This run uses the ASAP7 PDK with modified .lib files. The gates' delay, capacitance and power values were changed, so the results differ from those of the original ASAP7. The other PDK files (.lef, .gds, wire RC) are unchanged.

**src/rtl/pc_sequencer.sv**
```systemverilog
// Program-counter sequencer: next-PC selection (jr / jump / branch / sequential)
// with a circular return-address stack that predicts jr targets.
module pc_sequencer #(
   parameter int unsigned       ADDR_W    = 32,
   parameter bit                WORD_ADDR = 1'b1,
   parameter int unsigned       RAS_DEPTH = 4,
   parameter logic [ADDR_W-1:0] RESET_PC  = '0
) (
   input  logic              clk,
   input  logic              reset,
   input  logic              stall,
   input  logic [31:0]       inst,
   input  logic              jump,
   input  logic              jal,
   input  logic              jr,
   input  logic              branch_taken,
   input  logic [15:0]       branch_off,
   input  logic [ADDR_W-1:0] reg_target,
   output logic [ADDR_W-1:0] pc,
   output logic [ADDR_W-1:0] pc_inc,
   output logic [ADDR_W-1:0] ras_top,
   output logic              ras_empty,
   output logic              ras_full,
   output logic              ret_mispredict
);

   localparam int unsigned       PTR_W = $clog2(RAS_DEPTH);
   localparam int unsigned       CNT_W = $clog2(RAS_DEPTH + 1);
   localparam logic [ADDR_W-1:0] INC   = WORD_ADDR ? ADDR_W'(1) : ADDR_W'(4);
   localparam logic [CNT_W-1:0]  FULL  = CNT_W'(RAS_DEPTH);

   logic [ADDR_W-1:0] stack [RAS_DEPTH];
   logic [PTR_W-1:0]  ptr;
   logic [CNT_W-1:0]  cnt;

   logic [PTR_W-1:0]  ptr_nxt;
   logic [CNT_W-1:0]  cnt_nxt;
   logic [ADDR_W-1:0] pc_nxt;
   logic              push;
   logic              mis_nxt;

   logic [31:0]       pc32;
   logic [ADDR_W-1:0] jump_tgt;
   logic [ADDR_W-1:0] boff;
   logic [ADDR_W-1:0] br_tgt;
   logic              unused_bits;

   assign pc_inc  = pc + INC;
   assign ras_top = (cnt == '0) ? '0 : stack[ptr - PTR_W'(1)];

   // Work in a 32-bit view of the PC so narrow ADDR_W needs no special slicing
   assign pc32        = 32'(pc);
   assign unused_bits = ^{inst[31:26], pc32};

   always_comb begin
      jump_tgt = WORD_ADDR ? ADDR_W'({pc32[31:26], inst[25:0]})
                           : ADDR_W'({pc32[31:28], inst[25:0], 2'b00});
      boff     = {{(ADDR_W-16){branch_off[15]}}, branch_off};
      br_tgt   = WORD_ADDR ? (pc_inc + boff) : (pc_inc + (boff << 2));
   end

   // Next-state: jr > (jump|jal) > branch > sequential
   always_comb begin
      pc_nxt  = pc;
      ptr_nxt = ptr;
      cnt_nxt = cnt;
      push    = 1'b0;
      mis_nxt = 1'b0;
      if (!stall) begin
         if (jr) begin
            pc_nxt  = reg_target;
            mis_nxt = (cnt == '0) || (reg_target != ras_top);
            if (cnt != '0) begin
               ptr_nxt = ptr - PTR_W'(1);
               cnt_nxt = cnt - CNT_W'(1);
            end
         end else if (jump || jal) begin
            pc_nxt = jump_tgt;
            if (jal) begin
               push    = 1'b1;
               ptr_nxt = ptr + PTR_W'(1);
               if (cnt != FULL) begin
                  cnt_nxt = cnt + CNT_W'(1);
               end
            end
         end else if (branch_taken) begin
            pc_nxt = br_tgt;
         end else begin
            pc_nxt = pc_inc;
         end
      end
   end

   always_ff @(posedge clk) begin
      if (reset) begin
         pc             <= RESET_PC;
         ptr            <= '0;
         cnt            <= '0;
         ras_empty      <= 1'b1;
         ras_full       <= 1'b0;
         ret_mispredict <= 1'b0;
      end else begin
         pc             <= pc_nxt;
         ptr            <= ptr_nxt;
         cnt            <= cnt_nxt;
         ras_empty      <= (cnt_nxt == '0);
         ras_full       <= (cnt_nxt == FULL);
         ret_mispredict <= mis_nxt;
      end
   end

   // Entries need no reset; a push into a full stack overwrites the oldest slot
   always_ff @(posedge clk) begin
      if (!reset && push) begin
         stack[ptr] <= pc_inc;
      end
   end

endmodule

```
**config.mk**
```make
export PLATFORM = asap7
export DESIGN_NAME = pc_sequencer
export DESIGN_NICKNAME = d
export VERILOG_FILES = /design/src/rtl/pc_sequencer.sv
export SDC_FILE = /design/constraint.sdc
export NUM_CORES = 1
export LEC_CHECK = 0
export ABC_CLOCK_PERIOD_IN_PS = 786
export BC_NLDM_LIB_FILES = /design/modified/asap7sc7p5t_AO_RVT_FF_nldm_211120.lib /design/modified/asap7sc7p5t_INVBUF_RVT_FF_nldm_220122.lib /design/modified/asap7sc7p5t_OA_RVT_FF_nldm_211120.lib /design/modified/asap7sc7p5t_SIMPLE_RVT_FF_nldm_211120.lib /design/modified/asap7sc7p5t_SEQ_RVT_FF_nldm_220123.lib
export BUFFER_PORTS_ARGS = -buffer_cell BUFx2_ASAP7_75t_R
export CAP_MARGIN = 20
export CORE_MARGIN = 1
export CORE_UTILIZATION = 59
export CORNER = BC
export DETAILED_ROUTE_END_ITERATION = 10
export PLACE_DENSITY = 0.91
export SLEW_MARGIN = 20
export SYNTH_ARGS = -nofsm -noshare
export SYNTH_HDL_FRONTEND = slang
export SYNTH_SLANG_ARGS = --single-unit
```
**constraint.sdc**
```tcl
# times in ps, capacitances in fF
create_clock -name clk -period 786 [get_ports clk]
set_input_delay 157.2 -clock clk [delete_from_list [all_inputs] [get_ports clk]]
set_output_delay 157.2 -clock clk [all_outputs]
set_load 5 [all_outputs]
```
**asap7_excerpts/config.mk**
```make
# Some lines of asap7/config.mk
# A value set with ?= is a default, which the design's own settings replace.
export DONT_USE_CELLS          = *x1p*_ASAP7* *xp*_ASAP7*
export DONT_USE_CELLS          += SDF* ICG*
export IO_PLACER_H             ?= M4
export IO_PLACER_V             ?= M5
export MIN_ROUTING_LAYER       ?= M2
export MIN_CLK_ROUTING_LAYER   ?= M4
export MAX_ROUTING_LAYER       ?= M7
```
**asap7_excerpts/tech.lef**
```lef
# Some lines of asap7/lef/asap7_tech_1x_201209.lef
LAYER M1
  TYPE ROUTING ;
  DIRECTION VERTICAL ;
  PITCH 0.036 ;
  WIDTH 0.018 ;
END M1
LAYER M2
  TYPE ROUTING ;
  DIRECTION HORIZONTAL ;
  WIDTH 0.018 ;
  PITCH 0.045 0.036 ;
END M2
LAYER M3
  TYPE ROUTING ;
  DIRECTION VERTICAL ;
  PITCH 0.036 ;
  WIDTH 0.018 ;
END M3
LAYER M4
  TYPE ROUTING ;
  DIRECTION HORIZONTAL ;
  PITCH 0.048 ;
  WIDTH 0.024 ;
END M4
LAYER M5
  TYPE ROUTING ;
  DIRECTION VERTICAL ;
  PITCH 0.048 ;
  WIDTH 0.024 ;
END M5
LAYER M6
  TYPE ROUTING ;
  DIRECTION HORIZONTAL ;
  PITCH 0.064 ;
  WIDTH 0.032 ;
END M6
LAYER M7
  TYPE ROUTING ;
  DIRECTION VERTICAL ;
  PITCH 0.064 ;
  WIDTH 0.032 ;
  TYPE ROUTING ;
  DIRECTION VERTICAL ;
END M7
# Some lines of asap7/lef/asap7sc7p5t_28_R_1x_220121a.lef
SITE asap7sc7p5t
  CLASS CORE ;
  SIZE 0.054 BY 0.270 ;
END asap7sc7p5t
```
**asap7_excerpts/setRC.tcl**
```tcl
# Some lines of asap7/setRC.tcl
# kohm/um and fF/um, for estimates until the routed wires are extracted.
set_layer_rc -layer M2 -resistance 4.62311E-02 -capacitance 1.84542E-01
set_layer_rc -layer M3 -resistance 3.63251E-02 -capacitance 1.53955E-01
set_layer_rc -layer M4 -resistance 2.03083E-02 -capacitance 1.89434E-01
set_layer_rc -layer M5 -resistance 1.93005E-02 -capacitance 1.71593E-01
set_layer_rc -layer M6 -resistance 1.18619E-02 -capacitance 1.76146E-01
set_layer_rc -layer M7 -resistance 1.25311E-02 -capacitance 1.47030E-01
set_wire_rc -signal -resistance 3.23151E-02 -capacitance 1.73323E-01
set_wire_rc -clock -resistance 5.13971E-02 -capacitance 1.44549E-01
```
**asap7_excerpts/modified/cells.lib**
```liberty
/* Modified .lib (not the original ASAP7 values) */
/* Excerpt of the modified library that the flow read. Cells: for some kinds of gate, the type with
   the most total area after synthesis of the first run. It also covers part of the worst setup path
   after layout of the first run. Delay tables are given for some arcs of that path, cut to the rows
   and columns near its slews and loads. The other tables are samples, cut to their first index
   points. All files have the units and conditions of the first. Other cells, attributes and tables
   are omitted. */
/* /design/modified/asap7sc7p5t_AO_RVT_FF_nldm_211120.lib (modified) */
library (asap7sc7p5t_AO_RVT_FF_nldm_211120) {
  delay_model : table_lookup;
  capacitive_load_unit (1,ff);
  leakage_power_unit : "1pW";
  time_unit : "1ps";
  voltage_unit : "1V";
  nom_voltage : 0.77;
  lu_table_template (delay_template_7x7_x1) {
    variable_1 : input_net_transition;
    variable_2 : total_output_net_capacitance;
  }
  power_lut_template (power_template_7x7_x1) {
    variable_1 : input_transition_time;
    variable_2 : total_output_net_capacitance;
  }
  cell (AO21x1_ASAP7_75t_R) {
    area : 0.08748;
    leakage_power () {
      value : 164.03;
    }
    pin (Y) {
      direction : output;
      function : "(A1 * A2) + (B)";
      max_capacitance : 46.08;
      timing () {
        related_pin : "A1";
        timing_sense : positive_unate;
        timing_type : combinational;
        cell_rise (delay_template_7x7_x1) {
          index_1 ("5, 10, 20");
          index_2 ("0.72, 1.44");
          values ( \
            "19.0735, 22.5922", \
            "20.4316, 23.956", \
            "22.6802, 26.2691" \
          );
        }
      }
      internal_power () {
        related_pin : "B";
        when : "(!A1 * !A2)";
        rise_power (power_template_7x7_x1) {
          index_1 ("5, 10, 20");
          index_2 ("0.72, 1.44");
          values ( \
            "0.151967, 0.159116", \
            "0.14467, 0.150553", \
            "0.140398, 0.14573" \
          );
        }
      }
    }
    pin (A1) {
      direction : input;
      capacitance : 0.713009;
      rise_capacitance : 0.713009;
      fall_capacitance : 0.703337;
    }
    pin (A2) {
      direction : input;
      capacitance : 0.729299;
      rise_capacitance : 0.729299;
      fall_capacitance : 0.729101;
    }
    pin (B) {
      direction : input;
      capacitance : 0.729632;
      rise_capacitance : 0.720841;
      fall_capacitance : 0.729632;
    }
  }
}
/* /design/modified/asap7sc7p5t_INVBUF_RVT_FF_nldm_220122.lib (modified) */
library (asap7sc7p5t_INVBUF_RVT_FF_nldm_211120) {
  lu_table_template (delay_template_7x7_x1) {
    variable_1 : input_net_transition;
    variable_2 : total_output_net_capacitance;
  }
  cell (BUFx2_ASAP7_75t_R) {
    area : 0.0729;
    leakage_power () {
      value : 182.655;
    }
    pin (Y) {
      direction : output;
      function : "A";
      max_capacitance : 92.16;
      timing () {
        related_pin : "A";
        timing_sense : positive_unate;
        timing_type : combinational;
        cell_fall (delay_template_7x7_x1) {
          index_1 ("20, 40");
          index_2 ("2.88, 5.76");
          values ( \
            "31.1805, 36.9775", \
            "38.6528, 44.6475" \
          );
        }
      }
    }
    pin (A) {
      direction : input;
      capacitance : 0.634746;
      rise_capacitance : 0.634746;
      fall_capacitance : 0.634377;
    }
  }
  cell (INVx1_ASAP7_75t_R) {
    area : 0.04374;
    leakage_power () {
      value : 51.5336;
    }
    pin (Y) {
      direction : output;
      function : "!A";
      max_capacitance : 46.08;
      timing () {
        related_pin : "A";
        timing_sense : negative_unate;
        timing_type : combinational;
        cell_rise (delay_template_7x7_x1) {
          index_1 ("5, 10, 20");
          index_2 ("0.72, 1.44");
          values ( \
            "5.25102, 7.24765", \
            "6.74533, 8.94786", \
            "8.86007, 11.7857" \
          );
        }
      }
    }
    pin (A) {
      direction : input;
      capacitance : 0.663205;
      rise_capacitance : 0.663168;
      fall_capacitance : 0.663205;
    }
  }
}
/* /design/modified/asap7sc7p5t_OA_RVT_FF_nldm_211120.lib (modified) */
library (asap7sc7p5t_OA_RVT_FF_nldm_211120) {
  lu_table_template (delay_template_7x7_x1) {
    variable_1 : input_net_transition;
    variable_2 : total_output_net_capacitance;
  }
  cell (OA21x2_ASAP7_75t_R) {
    area : 0.10206;
    leakage_power () {
      value : 149.175;
    }
    pin (Y) {
      direction : output;
      function : "(A1 * B) + (A2 * B)";
      max_capacitance : 92.16;
      timing () {
        related_pin : "A1";
        timing_sense : positive_unate;
        timing_type : combinational;
        cell_rise (delay_template_7x7_x1) {
          index_1 ("5, 10, 20");
          index_2 ("1.44, 2.88");
          values ( \
            "23.5123, 27.3166", \
            "25.7094, 29.5145", \
            "29.9216, 33.6876" \
          );
        }
      }
    }
    pin (A1) {
      direction : input;
      capacitance : 0.469951;
      rise_capacitance : 0.463691;
      fall_capacitance : 0.469951;
    }
    pin (A2) {
      direction : input;
      capacitance : 0.492852;
      rise_capacitance : 0.492852;
      fall_capacitance : 0.4928;
    }
    pin (B) {
      direction : input;
      capacitance : 0.483604;
      rise_capacitance : 0.483604;
      fall_capacitance : 0.478232;
    }
  }
}
/* /design/modified/asap7sc7p5t_SIMPLE_RVT_FF_nldm_211120.lib (modified) */
library (asap7sc7p5t_SIMPLE_RVT_FF_nldm_250407) {
  lu_table_template (delay_template_7x7) {
    variable_1 : input_net_transition;
    variable_2 : total_output_net_capacitance;
  }
  power_lut_template (power_template_7x7) {
    variable_1 : input_transition_time;
    variable_2 : total_output_net_capacitance;
  }
  cell (AND2x2_ASAP7_75t_R) {
    area : 0.08748;
    cell_leakage_power : 169.071;
    leakage_power () {
      value : 169.071;
    }
    pin (Y) {
      direction : output;
      function : "(A * B)";
      max_capacitance : 92.16;
      timing () {
        related_pin : "A";
        timing_sense : positive_unate;
        timing_type : combinational;
        cell_fall (delay_template_7x7) {
          index_1 ("20, 40, 80");
          index_2 ("2.88, 5.76, 11.52");
          values ( \
            "22.7353, 26.6945, 33.906", \
            "28.2618, 32.3072, 39.567", \
            "36.1465, 40.3498, 47.7177" \
          );
        }
      }
    }
    pin (A) {
      direction : input;
      capacitance : 0.469387;
      rise_capacitance : 0.469387;
      fall_capacitance : 0.460016;
    }
    pin (B) {
      direction : input;
      capacitance : 0.478919;
      rise_capacitance : 0.478195;
      fall_capacitance : 0.478919;
    }
  }
  cell (MAJx2_ASAP7_75t_R) {
    area : 0.13122;
    cell_leakage_power : 186.66;
    leakage_power () {
      value : 186.66;
    }
    pin (Y) {
      direction : output;
      function : "(A * B) + (A * C) + (B * C)";
      max_capacitance : 92.16;
      timing () {
        related_pin : "A";
        timing_sense : positive_unate;
        timing_type : combinational;
        cell_rise (delay_template_7x7) {
          index_1 ("5, 10");
          index_2 ("1.44, 2.88, 5.76");
          values ( \
            "20.4299, 23.5907, 28.9978", \
            "22.2055, 25.3614, 30.7553" \
          );
        }
      }
    }
    pin (A) {
      direction : input;
      capacitance : 0.745901;
      rise_capacitance : 0.745901;
      fall_capacitance : 0.745555;
    }
    pin (B) {
      direction : input;
      capacitance : 1.41329;
      rise_capacitance : 1.4008;
      fall_capacitance : 1.41329;
    }
    pin (C) {
      direction : input;
      capacitance : 1.21708;
      rise_capacitance : 1.2142;
      fall_capacitance : 1.21708;
    }
  }
  cell (NAND2x1_ASAP7_75t_R) {
    area : 0.08748;
    cell_leakage_power : 87.6274;
    leakage_power () {
      value : 87.6274;
    }
    pin (Y) {
      direction : output;
      function : "(!A) + (!B)";
      max_capacitance : 46.08;
      timing () {
        related_pin : "A";
        timing_sense : negative_unate;
        timing_type : combinational;
        cell_rise (delay_template_7x7) {
          index_1 ("5, 10");
          index_2 ("0.72, 1.44, 2.88");
          values ( \
            "7.67739, 9.65963, 13.5128", \
            "9.30004, 11.2941, 15.1735" \
          );
        }
      }
      internal_power () {
        related_pin : "B";
        rise_power (power_template_7x7) {
          index_1 ("5, 10, 20");
          index_2 ("0.72, 1.44, 2.88");
          values ( \
            "0.207194, 0.22653, 0.244222", \
            "0.188973, 0.205749, 0.225262", \
            "0.182531, 0.192567, 0.206031" \
          );
        }
      }
    }
    pin (A) {
      direction : input;
      capacitance : 1.08977;
      rise_capacitance : 1.08977;
      fall_capacitance : 1.05576;
    }
    pin (B) {
      direction : input;
      capacitance : 1.09136;
      rise_capacitance : 1.08973;
      fall_capacitance : 1.09136;
    }
  }
  cell (NOR2x1_ASAP7_75t_R) {
    area : 0.08748;
    cell_leakage_power : 66.5157;
    leakage_power () {
      value : 66.5157;
    }
    pin (Y) {
      direction : output;
      function : "(!A * !B)";
      max_capacitance : 46.08;
      timing () {
        related_pin : "A";
        timing_sense : negative_unate;
        timing_type : combinational;
        cell_rise (delay_template_7x7) {
          index_1 ("5, 10");
          index_2 ("0.72, 1.44");
          values ( \
            "9.26698, 11.8471", \
            "10.9315, 13.594" \
          );
        }
      }
    }
    pin (A) {
      direction : input;
      capacitance : 0.958707;
      rise_capacitance : 0.92642;
      fall_capacitance : 0.958707;
    }
    pin (B) {
      direction : input;
      capacitance : 0.971687;
      rise_capacitance : 0.971687;
      fall_capacitance : 0.969962;
    }
  }
  cell (OR3x1_ASAP7_75t_R) {
    area : 0.08748;
    cell_leakage_power : 72.8067;
    leakage_power () {
      value : 72.8067;
    }
    pin (Y) {
      direction : output;
      function : "(A) + (B) + (C)";
      max_capacitance : 46.08;
    }
    pin (A) {
      direction : input;
      capacitance : 0.522956;
      rise_capacitance : 0.522956;
      fall_capacitance : 0.521974;
    }
    pin (B) {
      direction : input;
      capacitance : 0.49055;
      rise_capacitance : 0.481168;
      fall_capacitance : 0.49055;
    }
    pin (C) {
      direction : input;
      capacitance : 0.517014;
      rise_capacitance : 0.50653;
      fall_capacitance : 0.517014;
    }
  }
  cell (OR5x1_ASAP7_75t_R) {
    area : 0.11664;
    pin (Y) {
      direction : output;
      function : "(A) + (B) + (C) + (D) + (E)";
      max_capacitance : 46.08;
      timing () {
        related_pin : "D";
        timing_sense : positive_unate;
        timing_type : combinational;
        cell_fall (delay_template_7x7) {
          index_1 ("10, 20, 40, 80");
          index_2 ("5.76, 11.52");
          values ( \
            "76.5733, 99.6802", \
            "79.1668, 102.286", \
            "83.6493, 106.798", \
            "90.4474, 113.93" \
          );
        }
      }
    }
    pin (A) {
      direction : input;
      capacitance : 0.453872;
      rise_capacitance : 0.453872;
      fall_capacitance : 0.452349;
    }
    pin (B) {
      direction : input;
      capacitance : 0.417982;
      rise_capacitance : 0.408867;
      fall_capacitance : 0.417982;
    }
    pin (C) {
      direction : input;
      capacitance : 0.416379;
      rise_capacitance : 0.406822;
      fall_capacitance : 0.416379;
    }
    pin (D) {
      direction : input;
      capacitance : 0.416704;
      rise_capacitance : 0.406404;
      fall_capacitance : 0.416704;
    }
    pin (E) {
      direction : input;
      capacitance : 0.449319;
      rise_capacitance : 0.438363;
      fall_capacitance : 0.449319;
    }
  }
  cell (XNOR2x2_ASAP7_75t_R) {
    area : 0.16038;
    cell_leakage_power : 196.044;
    leakage_power () {
      value : 196.044;
    }
    pin (Y) {
      direction : output;
      function : "(A * B) + (!A * !B)";
      max_capacitance : 92.16;
      timing () {
        related_pin : "A";
        timing_sense : non_unate;
        timing_type : combinational;
        cell_rise (delay_template_7x7) {
          index_1 ("5, 10, 20");
          index_2 ("1.44, 2.88, 5.76");
          values ( \
            "18.2471, 20.2424, 23.8247", \
            "19.2638, 21.2639, 24.8426", \
            "21.0434, 23.0409, 26.6288" \
          );
        }
      }
    }
    pin (A) {
      direction : input;
      capacitance : 1.08224;
      rise_capacitance : 1.07583;
      fall_capacitance : 1.08224;
    }
    pin (B) {
      direction : input;
      capacitance : 1.01434;
      rise_capacitance : 1.01434;
      fall_capacitance : 0.918217;
    }
  }
}
/* /design/modified/asap7sc7p5t_SEQ_RVT_FF_nldm_220123.lib (modified) */
library (asap7sc7p5t_SEQ_RVT_FF_nldm_220123) {
  lu_table_template (delay_template_7x7) {
    variable_1 : input_net_transition;
    variable_2 : total_output_net_capacitance;
  }
  power_lut_template (passive_power_template_7x1) {
    variable_1 : input_transition_time;
  }
  cell (DFFHQNx1_ASAP7_75t_R) {
    area : 0.2916;
    leakage_power () {
      value : 296.875;
    }
    pin (QN) {
      direction : output;
      function : "IQN";
      max_capacitance : 46.08;
      timing () {
        related_pin : "CLK";
        timing_sense : non_unate;
        timing_type : rising_edge;
        cell_fall (delay_template_7x7) {
          index_1 ("20, 40");
          index_2 ("5.76, 11.52, 23.04");
          values ( \
            "44.8268, 56.9572, 79.2978", \
            "48.0409, 60.1628, 82.5141" \
          );
        }
      }
    }
    pin (CLK) {
      direction : input;
      capacitance : 0.50113;
      rise_capacitance : 0.496751;
      fall_capacitance : 0.50113;
      internal_power () {
        when : "(!D * !QN)";
        fall_power (passive_power_template_7x1) {
          index_1 ("5, 10, 20");
          values ( \
            "0.693441, 0.687844, 0.682862" \
          );
        }
      }
    }
    pin (D) {
      direction : input;
      capacitance : 0.596496;
      rise_capacitance : 0.596496;
      fall_capacitance : 0.594486;
    }
    ff (IQN,IQNN) {
      clocked_on : "CLK";
      next_state : "!D";
    }
  }
}
```
The following results are with the modified .lib, not the original.
**Word level (Yosys, flattened, before mapping)**

Memory sizes are Yosys's and may differ from the RTL's.
Cells that the tools add are included.

- Register bits after elaboration: 40
- Bits in writable memories: 128
- Input bits: 87
- Output and inout port bits: 99
- Word-level logic and storage cells: 53
- Memories kept: 1

- Add/subtract/negate cells: 6
- Equality and inequality tests: 5
- Muxes and demuxes: 20
- Bitwise logic cells: 2
- Reductions and logical operators: 12

Memories:

| name | words | width | rd ports | clocked after Yosys merged registers in | write ports | RTL line | text |
|---|---|---|---|---|---|---|---|
| stack | 4 | 32 | 1 | 0 | 1 | 32 | `logic [ADDR_W-1:0] stack [RAS_DEPTH];` |

Operators by type and width:

| operator | number |
|---|---|
| $mux W32 | 4 |
| $add A32 B1 Y32 const B | 1 |
| $add A32 B32 Y32 | 1 |
| $ne A32 B32 Y1 | 1 |
| $mux W3 | 6 |
| $mux W2 | 4 |
| $logic_not A3 Y1 | 2 |
| $mux W1 | 6 |
| $reduce_and A4 Y1 | 1 |
| $reduce_bool A2 Y1 | 2 |
| $add A3 B1 Y3 const B | 1 |
| $eq A3 B3 Y1 const B | 1 |
| $ne A3 B3 Y1 const B | 1 |
| $reduce_bool A3 Y1 | 1 |
| $reduce_or A3 Y1 | 1 |
| $sub A3 B1 Y3 const B | 1 |
| $add A2 B1 Y2 const B | 1 |
| $logic_or A1 B1 Y1 | 2 |
| $ne A2 B1 Y1 const B | 1 |
| $ne A2 B2 Y1 const B | 1 |
| $not A1 Y1 | 2 |
| $reduce_and A2 Y1 | 1 |
| $sub A2 B1 Y2 const B | 1 |
| $logic_and A1 B1 Y1 | 1 |
| $logic_not A1 Y1 | 1 |

**Longest topological paths before layout**

Gate-level depths: netlist of the first run.

- Word-level depth: 7
- Mapped depth: 18

**Worst setup path after synthesis of the first run**

No wires, ideal clock.

- Path type: input to register
- Start: input branch_off[0]
- End: register pc[25]
- Setup time: 9.4 ps
- Arrival: 616.4 ps
- Data required time: 776.6 ps
- Slack: 160.2 ps
- Cell stages on the path: 15
- Cells stage by stage: NAND2x1 FAx1 FAx1 INVx1 OA21x2 OR3x1 AND4x1 NAND3x1 AO21x1 AO21x1 AOI21x1 AO21x1 OR4x1 OA211x2 AO221x1

- Cells in the longest elaborated chain, start to end: 4

Ends and longest elaborated chain:

| what | RTL line | text |
|---|---|---|
| from (decl) | 17 | `input logic [15:0] branch_off,` |
| $add A32 B32 Y32 | 59 | `br_tgt = WORD_ADDR ? (pc_inc + boff) : (pc_inc + (boff << 2));` |
| $mux W32 | 86 | `end else if (branch_taken) begin` |
| $mux W32 | 77 | `end else if (jump \|\| jal) begin` |
| $mux W32 | 70 | `if (jr) begin` |
| to (signal assigned) | 103 | `pc <= pc_nxt;` |
| to (decl) | 19 | `output logic [ADDR_W-1:0] pc,` |

No other way between the ends. The select of a mux whose other input is x is not followed.
A chain may end at the register's enable or synchronous reset.

**Final worst setup path of the first run**

- Start: register pc[0]
- End: output pc_inc[30]

- Cells in the longest elaborated chain, start to end: 1

Ends and longest elaborated chain:

| what | RTL line | text |
|---|---|---|
| $add A32 B1 Y32 | 48 | `assign pc_inc = pc + INC;` |
| to (decl) | 20 | `output logic [ADDR_W-1:0] pc_inc,` |

No other way between the ends.

**Cells and area after synthesis of the first run, for the excerpt's cell types**

Cells by type:

| library cell | number | area of all instances (um^2) |
|---|---|---|
| DFFHQNx1 | 168 | 48.989 |
| AO21x1 | 166 | 14.522 |
| NAND2x1 | 139 | 12.160 |
| OA21x2 | 103 | 10.512 |
| BUFx2 | 144 | 10.498 |
| XNOR2x2 | 59 | 9.462 |
| NOR2x1 | 93 | 8.136 |
| INVx1 | 159 | 6.955 |
| AND2x2 | 65 | 5.686 |
| OR3x1 | 45 | 3.937 |
| OR5x1 | 15 | 1.750 |
| MAJx2 | 8 | 1.050 |
| other types (31) | 368 | 44.688 |
| total | 1532 | 178.343 |

**Worst setup path after layout of the first run, arc by arc**

With extracted wires. A load is pins plus wire; the timer also models wire resistance, so a delay can differ from the table's value at that load.

- Path type: register to output
- Launch clock arrival: 105.9 ps

Arcs:

| library cell | pins | edge in and out | input wire delay (ps) | input transition (ps) | fanout | load (fF) | cell delay (ps) |
|---|---|---|---|---|---|---|---|
| DFFHQNx1 | CLK->QN | rise->fall | 0.0 | 22.1 | 13 | 11.40 | 54.9 |
| OR5x1 | A->Y | fall->fall | 3.8 | 58.3 | 3 | 2.92 | 70.8 |
| OR5x1 | D->Y | fall->fall | 0.6 | 37.6 | 9 | 6.63 | 85.9 |
| OR4x1 | C->Y | fall->fall | 1.6 | 67.6 | 5 | 5.05 | 74.4 |
| OR5x1 | E->Y | fall->fall | 1.5 | 53.9 | 3 | 3.14 | 72.6 |
| OR3x1 | C->Y | fall->fall | 0.5 | 39.2 | 2 | 1.60 | 43.7 |
| AND2x2 | A->Y | fall->fall | 0.1 | 21.3 | 8 | 8.04 | 29.4 |
| BUFx2 | A->Y | fall->fall | 0.7 | 25.5 | 1 | 5.19 | 37.7 |

- Arrival: 584.4 ps
- Data required time: 628.8 ps
- Slack: 44.4 ps

The following results are with the modified .lib, not the original.
==> results.toml, run 1 <==
[timing]
finalCritPeriodShare_pct = 94.36
finalSetupViolations = 0
worst-slew-pin-transition_ps = 257.5
post_route_clock_skew_ps = 7.654
max_clock_freq_ghz = 1.348
totalNegativeSetupSlack_ps = 0
remaining_max_slew_budget_at_the_tightest_pin_pct = 19.54
timing.final.crit_period_ps = 741.6
final_max_tran_viols = 0
grt_setup_unrepaired = "false"
final_hold_viol_count = 0

[layout]
finish.instance_area_um2 = 190.5
multiInputGateArea_um2 = 111.4
final_net_count = 1680
final_layout_size_suffix_gt1_share_pct = 37.27
fillerInstances = 1418
area_growth_syn_to_layout_pct = 6.810
antennaDiodeCount = 0
final-seq-area_um2 = 49.00

[critical_path]
slowest_stage = "OR5x1_ASAP7_75t_R"
worstReg2RegEnd = "pc[30]"
critical_path_peak_fanout = 13
timing.reg2reg.setup_slack_ps = 118
data_arrival_time_of_the_critical_path_ps = 584
kind_of_start_point_of_the_critical_path = "flop"
crit_end = "pc_inc[30]"
critical_path.cell_chain = "OR5x1, OR5x1, OR4x1, OR5x1, OR3x1, AND2x2, BUFx2"
timing_worst_setup_path_type = "flop to output port"
crit_cells = 7
worstPathRequired_ps = 629
timing.reg2reg.worst_path_depth = 13
cp_delay_by_family_top = "simple AND/OR/NAND/NOR gates"
path_common_cell = "OR5x1_ASAP7_75t_R"
cp_slowest_stage_delay_ps = 86
critPathCaptureType = "output port"
r2r_start = "pc[0]"
cp_num_buf_inv = 1
critPathLaunch = "pc[0]"

[detailed_routing]
via_per_inst = 8.430
ant_nets = 0
detail_route.wirelength_um = 4564
drt-pass1-iter-count = 6
post-route-drc-count = 0
drtIter0Drc = 389
wl_per_cell_um = 2.638
route.vias.total = 14584

[clock_network]
cts-htree-levels = 4
ctsHoldBuffers = 0
clock-sinks = 168
number_of_setup_buffers_added_after_cts = 0
tritoncts = "done"
clk_pin_slew_worst_paths_ps = 22
cts_resized = 0
worst_skew_pair.late_latency_ps = 107
clock_tree.buffer_depth = 2
numCtsBuffers = 17
cts_root_buf = "BUFx4_ASAP7_75t_R"

[worst_hold_path]
hold-path-cell-count = 2
hold_class = "flop to flop"

[global_routing]
grt_overflow = 0
grt_start_max_net_pins = 83
first_global_vias = 13148
grt_util_all_layers_pct = 14.25
grt_first_pass_wirelength_um = 6884

[power_and_ir_drop]
p_switching_uw = 370.2
share_of_total_power_in_sequential_cells_pct = 41.2
post-layout-total-power_mw = 1.106
power_frac_comb_pct = 35.9
power_per_cell_area_nw_per_um2 = 5807
peakVddDrop_uv = 2060
power.switching_fraction_pct = 33.47
clock_power_share_pct = 22.9
leakage_nw = 201.8
design_internal_power_uw = 735.7

[yosys]
synthAdderAreaFrac_pct = 0.8175
ys.warnings.count = 1
synthXorXnorAreaFrac_pct = 7.104
post_synth_most_frequent_cells = "DFFHQNx1_ASAP7_75t_R, AO21x1_ASAP7_75t_R, INVx1_ASAP7_75t_R"
syn_area_um2 = 178.3
synth-compound-area-share_pct = 29.28
synth_top_cells_by_area = "DFFHQNx1_ASAP7_75t_R, AO21x1_ASAP7_75t_R, NAND2x1_ASAP7_75t_R"
synth_seq_area_share_pct = 27.47
synth_area_leader_cell = "DFFHQNx1_ASAP7_75t_R"
yosys.area_share.simple_pct = 25.26
synthesis.nets = 1621
synth_cell_type_count = 43
postSynth.asyncResetShare_pct = 0
yosys.cell_count.top_type = "DFFHQNx1_ASAP7_75t_R"
yosys.area.top_type_share_pct = 27.47
cells_after_synthesis = 1532
synth_comb_area_leader = "compound AO/OA/AOI/OAI gates"
avgSynthCellArea_um2 = 0.1164
postSynth.topFlopCell = "DFFHQNx1_ASAP7_75t_R"
synth-seq-cells = 168

[die]
floorplan.die_area_um2 = 375.8
core_box_area_um2 = 299.5
initial_utilization_pct = 59.54
dieWidth_um = 19.39
fp.dieH_um = 19.39
io_pins = 186
std_cell_rows = 64

[placement]
portBuffers = 179
place_area_um2 = 185.1
place_congestion = 0.6038
dp_hpwl_um = 3379

[flow_run]
drv_cap = 0

[outcome]
run_status = "finished, final reports clean"
[cell type report]
type	count	share of cell area, %
flip-flops and latches	168	25.73
multi-input cells	1055	58.50
inverters	162	3.750
clock inverters	8	0.6123
well taps	128	1.959
repair buffers	187	7.248
clock buffers	22	2.204
[logic make-up (layout without fill, tap and decap cells)]
| logic type | after synthesis | count (layout) |
|---|---|---|
| adder cells (fa/ha/maj) | 10 | 10 |
| XOR/XNOR | 79 | 79 |
| AO/OA/AOI/OAI | 475 | 475 |
| buffers and inverters | 309 | 379 |
| flip-flops | 168 | 168 |
| AND/OR/NAND/NOR | 491 | 491 |
[power groups by stage]
stage               combinational, mW  clock [mW]  sequential [mW]
finish                          0.397       0.254            0.456
global route                    0.411       0.262            0.459
CTS                             0.394       0.252            0.455
detailed placement              0.391           0            0.468
global placement                0.386           0            0.466
floorplan                       0.349           0            0.455
[worst min-delay path by stage]
stage / from / end / slack (ps)
final: stack[0][0] / stack[0][0] / 45
after global routing: stack[0][0] / stack[0][0] / 46
after CTS: stack[0][0] / stack[0][0] / 45
after detailed placement: stack[0][0] / stack[0][0] / 44
after global placement: stack[0][0] / stack[0][0] / 44
after floorplan: stack[0][0] / stack[0][0] / 43
[flip-flops by register name, summed over array words and instances, names as in the netlist]
register and flops:
ptr 2, pc 32, ret_mispredict 1, cnt 3
stack 128, ras_empty 1, ras_full 1
[worst register-to-register path: stages (launching register included)]
cell,delay [ps]
DFFHQNx1_ASAP7_75t_R,55
OR5x1_ASAP7_75t_R,75
OR5x1_ASAP7_75t_R,86
OR4x1_ASAP7_75t_R,76
OR3x1_ASAP7_75t_R,64
NAND2x1_ASAP7_75t_R,28
INVx1_ASAP7_75t_R,41
OR4x1_ASAP7_75t_R,57
OA21x2_ASAP7_75t_R,29
AO21x1_ASAP7_75t_R,32
AO21x1_ASAP7_75t_R,34
AO21x1_ASAP7_75t_R,30
AO221x1_ASAP7_75t_R,31
OA21x2_ASAP7_75t_R,27
[metrics by stage]
stage                     setup slack, ps  std cells  hold slack, ps  util, %
after global routing                34.12       1730           46.10    63.60
final                               44.37       1730           44.87    63.60
after detailed placement            102.9       1700           44.37    61.80
after global placement              108.5       1700           43.75    61.80
after CTS                           51.07       1730           44.60    63.60
after floorplan                     160.2       1532           42.67        -
[placed cells by master (no fill, tap or decap), types with 44 or more instances in the layout]
| master | netlist | routed |
|---|---|---|
| AND2x2_ASAP7_75t_R | 65 | 65 |
| AO21x1_ASAP7_75t_R | 166 | 166 |
| BUFx2_ASAP7_75t_R | 144 | 180 |
| DFFHQNx1_ASAP7_75t_R | 168 | 167 |
| INVx1_ASAP7_75t_R | 159 | 159 |
| NAND2x1_ASAP7_75t_R | 139 | 139 |
| NOR2x1_ASAP7_75t_R | 93 | 93 |
| OA211x2_ASAP7_75t_R | 79 | 79 |
| OA21x2_ASAP7_75t_R | 103 | 103 |
| OR3x1_ASAP7_75t_R | 45 | 44 |
| XNOR2x2_ASAP7_75t_R | 59 | 59 |
[metal layers]
layer  vias to the layer above  GRT usage (%)  wire length, µm  part of all wire [%]
M6                           0              0                0                     0
M4                         230          3.289              666                    15
M3                        1246          30.33             2317                    51
M1                        5373              -                -                     -
M5                           0          4.538              217                   4.8
M2                        7735          30.80             1362                    30
M7                           -              0                0                     0
No activity file was read; power rests on OpenSTA's default activity.
==> inputs of run 2 (changes only) <==
--- a/config.mk
+++ b/config.mk
@@ -9,6 +9,7 @@
 export BC_NLDM_LIB_FILES = /design/modified/asap7sc7p5t_AO_RVT_FF_nldm_211120.lib /design/modified/asap7sc7p5t_INVBUF_RVT_FF_nldm_220122.lib /design/modified/asap7sc7p5t_OA_RVT_FF_nldm_211120.lib /design/modified/asap7sc7p5t_SIMPLE_RVT_FF_nldm_211120.lib /design/modified/asap7sc7p5t_SEQ_RVT_FF_nldm_220123.lib
 export BUFFER_PORTS_ARGS = -buffer_cell BUFx2_ASAP7_75t_R
 export CAP_MARGIN = 20
+export CORE_ASPECT_RATIO = 1.25
 export CORE_MARGIN = 1
 export CORE_UTILIZATION = 59
 export CORNER = BC
The following results are with the modified .lib, not the original.
==> run 2 against run 1 <==
Clock power is 2% higher. Sequential cell count stayed put. Critical endpoint is now pc_inc[31]. Critical path type unchanged. Largest power group unchanged. Clock skew is 0.080 ps higher.
==> results.toml, run 2 (synthesized netlist as in run 1, its figures left out) <==
[timing]
timing.final.crit_period_ps = 767.9
finalCritPeriodShare_pct = 97.69
finalSetupViolations = 0
grt_setup_unrepaired = "false"
max_clock_freq_ghz = 1.302
worst-slew-pin-transition_ps = 234.5
final_max_tran_viols = 0
whs_ps = 44.81
post_route_clock_skew_ps = 7.733
remaining_max_slew_budget_at_the_tightest_pin_pct = 26.71
totalNegativeSetupSlack_ps = 0
final_hold_viol_count = 0

[clock_network]
numCtsBuffers = 17
tritoncts = "done"
cts-htree-levels = 4
clock-sinks = 168
clk_pin_slew_worst_paths_ps = 21
ctsHoldBuffers = 0
number_of_setup_buffers_added_after_cts = 0
clock_tree.buffer_depth = 2
cts_root_buf = "BUFx4_ASAP7_75t_R"
cts_resized = 0
worst_skew_pair.late_latency_ps = 108

[critical_path]
cp_slowest_stage_delay_ps = 93
kind_of_start_point_of_the_critical_path = "flop"
worstPathRequired_ps = 629
timing.reg2reg.setup_slack_ps = 95
slowest_stage = "OR5x1_ASAP7_75t_R"
data_arrival_time_of_the_critical_path_ps = 611
critPathCaptureType = "output port"
critical_path.cell_chain = "OR5x1, OR5x1, OR4x1, OR5x1, OR3x1, XNOR2x2, BUFx2"
path_common_cell = "OR5x1_ASAP7_75t_R"
cp_num_buf_inv = 1
cp_delay_by_family_top = "simple AND/OR/NAND/NOR gates"
critical_path_peak_fanout = 13
timing_worst_setup_path_type = "flop to output port"

[flow_run]
drv_cap = 0

[layout]
layout_common_cells = "BUFx2_ASAP7_75t_R, DFFHQNx1_ASAP7_75t_R, AO21x1_ASAP7_75t_R"
final_core_utilization_pct = 64.17
largest_register_by_flop_count = "stack"
final_net_count = 1681
antennaDiodeCount = 0
layout.cells.most_common = "BUFx2_ASAP7_75t_R"
area_growth_syn_to_layout_pct = 6.891
reg.largest.list = "stack: 128 flops, pc: 32 flops, cnt: 3 flops"
largest_register_ffs = 128
final_layout_size_suffix_gt1_share_pct = 37.31

[die]
dieWidth_um = 17.55
core_box_area_um2 = 297.1
io_pins = 186
floorplan.die_area_um2 = 376.2
fp.dieH_um = 21.44
initial_utilization_pct = 60.03
std_cell_rows = 71

[global_routing]
grt_first_pass_wirelength_um = 6809
grt_util_all_layers_pct = 14.31
first_global_vias = 13251
grt_start_max_net_pins = 83
grt_overflow = 0

[detailed_routing]
drt-pass1-iter-count = 4
route.vias.total = 14599
via_per_inst = 8.366
drtIter0Drc = 438
post-route-drc-count = 0
m3WireLength_um = 2366
wl_per_cell_um = 2.608
routed-wl-m4_um = 675
detail_route.wirelength_um = 4551
wire_length_on_m2_um = 1282
ant_nets = 0

[outcome]
run_status = "finished, final reports clean"

[placement]
portBuffers = 179
place_congestion = 0.5916
dp_hpwl_um = 3388

[power_and_ir_drop]
power_per_cell_area_nw_per_um2 = 5835
leakage_nw = 202.0
peakVddDrop_uv = 2078
post-layout-total-power_mw = 1.112

[worst_hold_path]
hold_class = "flop to flop"
## run 2: cell types whose count changed in the layout (fill, tap and decap cells not counted)
cell	change
BUFx12_ASAP7_75t_R	+2
BUFx8_ASAP7_75t_R	-2
INVx4_ASAP7_75t_R	-2
INVx6_ASAP7_75t_R	+2
INVx3_ASAP7_75t_R	+1
BUFx6f_ASAP7_75t_R	-1
CKINVDCx5p33_ASAP7_75t_R	-2
BUFx3_ASAP7_75t_R	+2
INVx5_ASAP7_75t_R	+1
## run 2: cell type report
| type | instances | area, µm² |
|---|---|---|
| multi-input cells | 1055 | 111.4 |
| well taps | 142 | 4.141 |
| clock inverters | 8 | 0.7582 |
| inverters | 162 | 7.144 |
| repair buffers | 188 | 13.84 |
| fillers | 1477 | 106.5 |
| clock buffers | 22 | 4.316 |
| flip-flops and latches | 168 | 49.00 |
## run 2: worst register-to-register path: cells and delay by family, from the launching register on
kind                      cells  stage delay (ps)
xor gates and xnor gates      1               22
buffers and inverters         1               27
AOI/OAI and AO/OA             3               78
and+or+nand+nor               8              495
DFF                           1               56
## run 2: routing by layer
metal	up-vias	track usage, %	share of wire, %
M7	-	0	0
M2	7634	28.76	28
M1	5375	-	-
M4	246	4.111	15
M6	0	0	0.044
M5	4	4.548	4.9
M3	1340	31.68	52
## run 2: power breakdown
group	internal, mW	leakage (nW)	switching, mW	total, mW
logic	0.212	143	0.185	0.397
registers	0.401	49.0	0.0556	0.456
clock network	0.127	9.51	0.131	0.259
## run 2: final timing paths
| kind | start | endpoint | cells past startpoint |
|---|---|---|---|
| min | stack[0][0] | stack[0][0] | 2 |
| max reg2reg | pc[0] | pc[29] | 13 |
| max | pc[0] | pc_inc[31] | 7 |
| min reg2reg | stack[0][0] | stack[0][0] | 2 |
## run 2: through the flow
| stage | cells | setup WS [ps] | area (µm²) |
|---|---|---|---|
| 3_5_place_dp | 1715 | 100.9 | 185.6 |
| 6_report | 1745 | 18.14 | 190.6 |
| 4_1_cts | 1745 | 20.76 | 190.6 |
| 5_1_grt | 1745 | 5.350 | 190.6 |
| 2_1_floorplan | 1532 | 160.2 | 178.3 |
| 3_3_place_gp | 1715 | 106.9 | 185.6 |
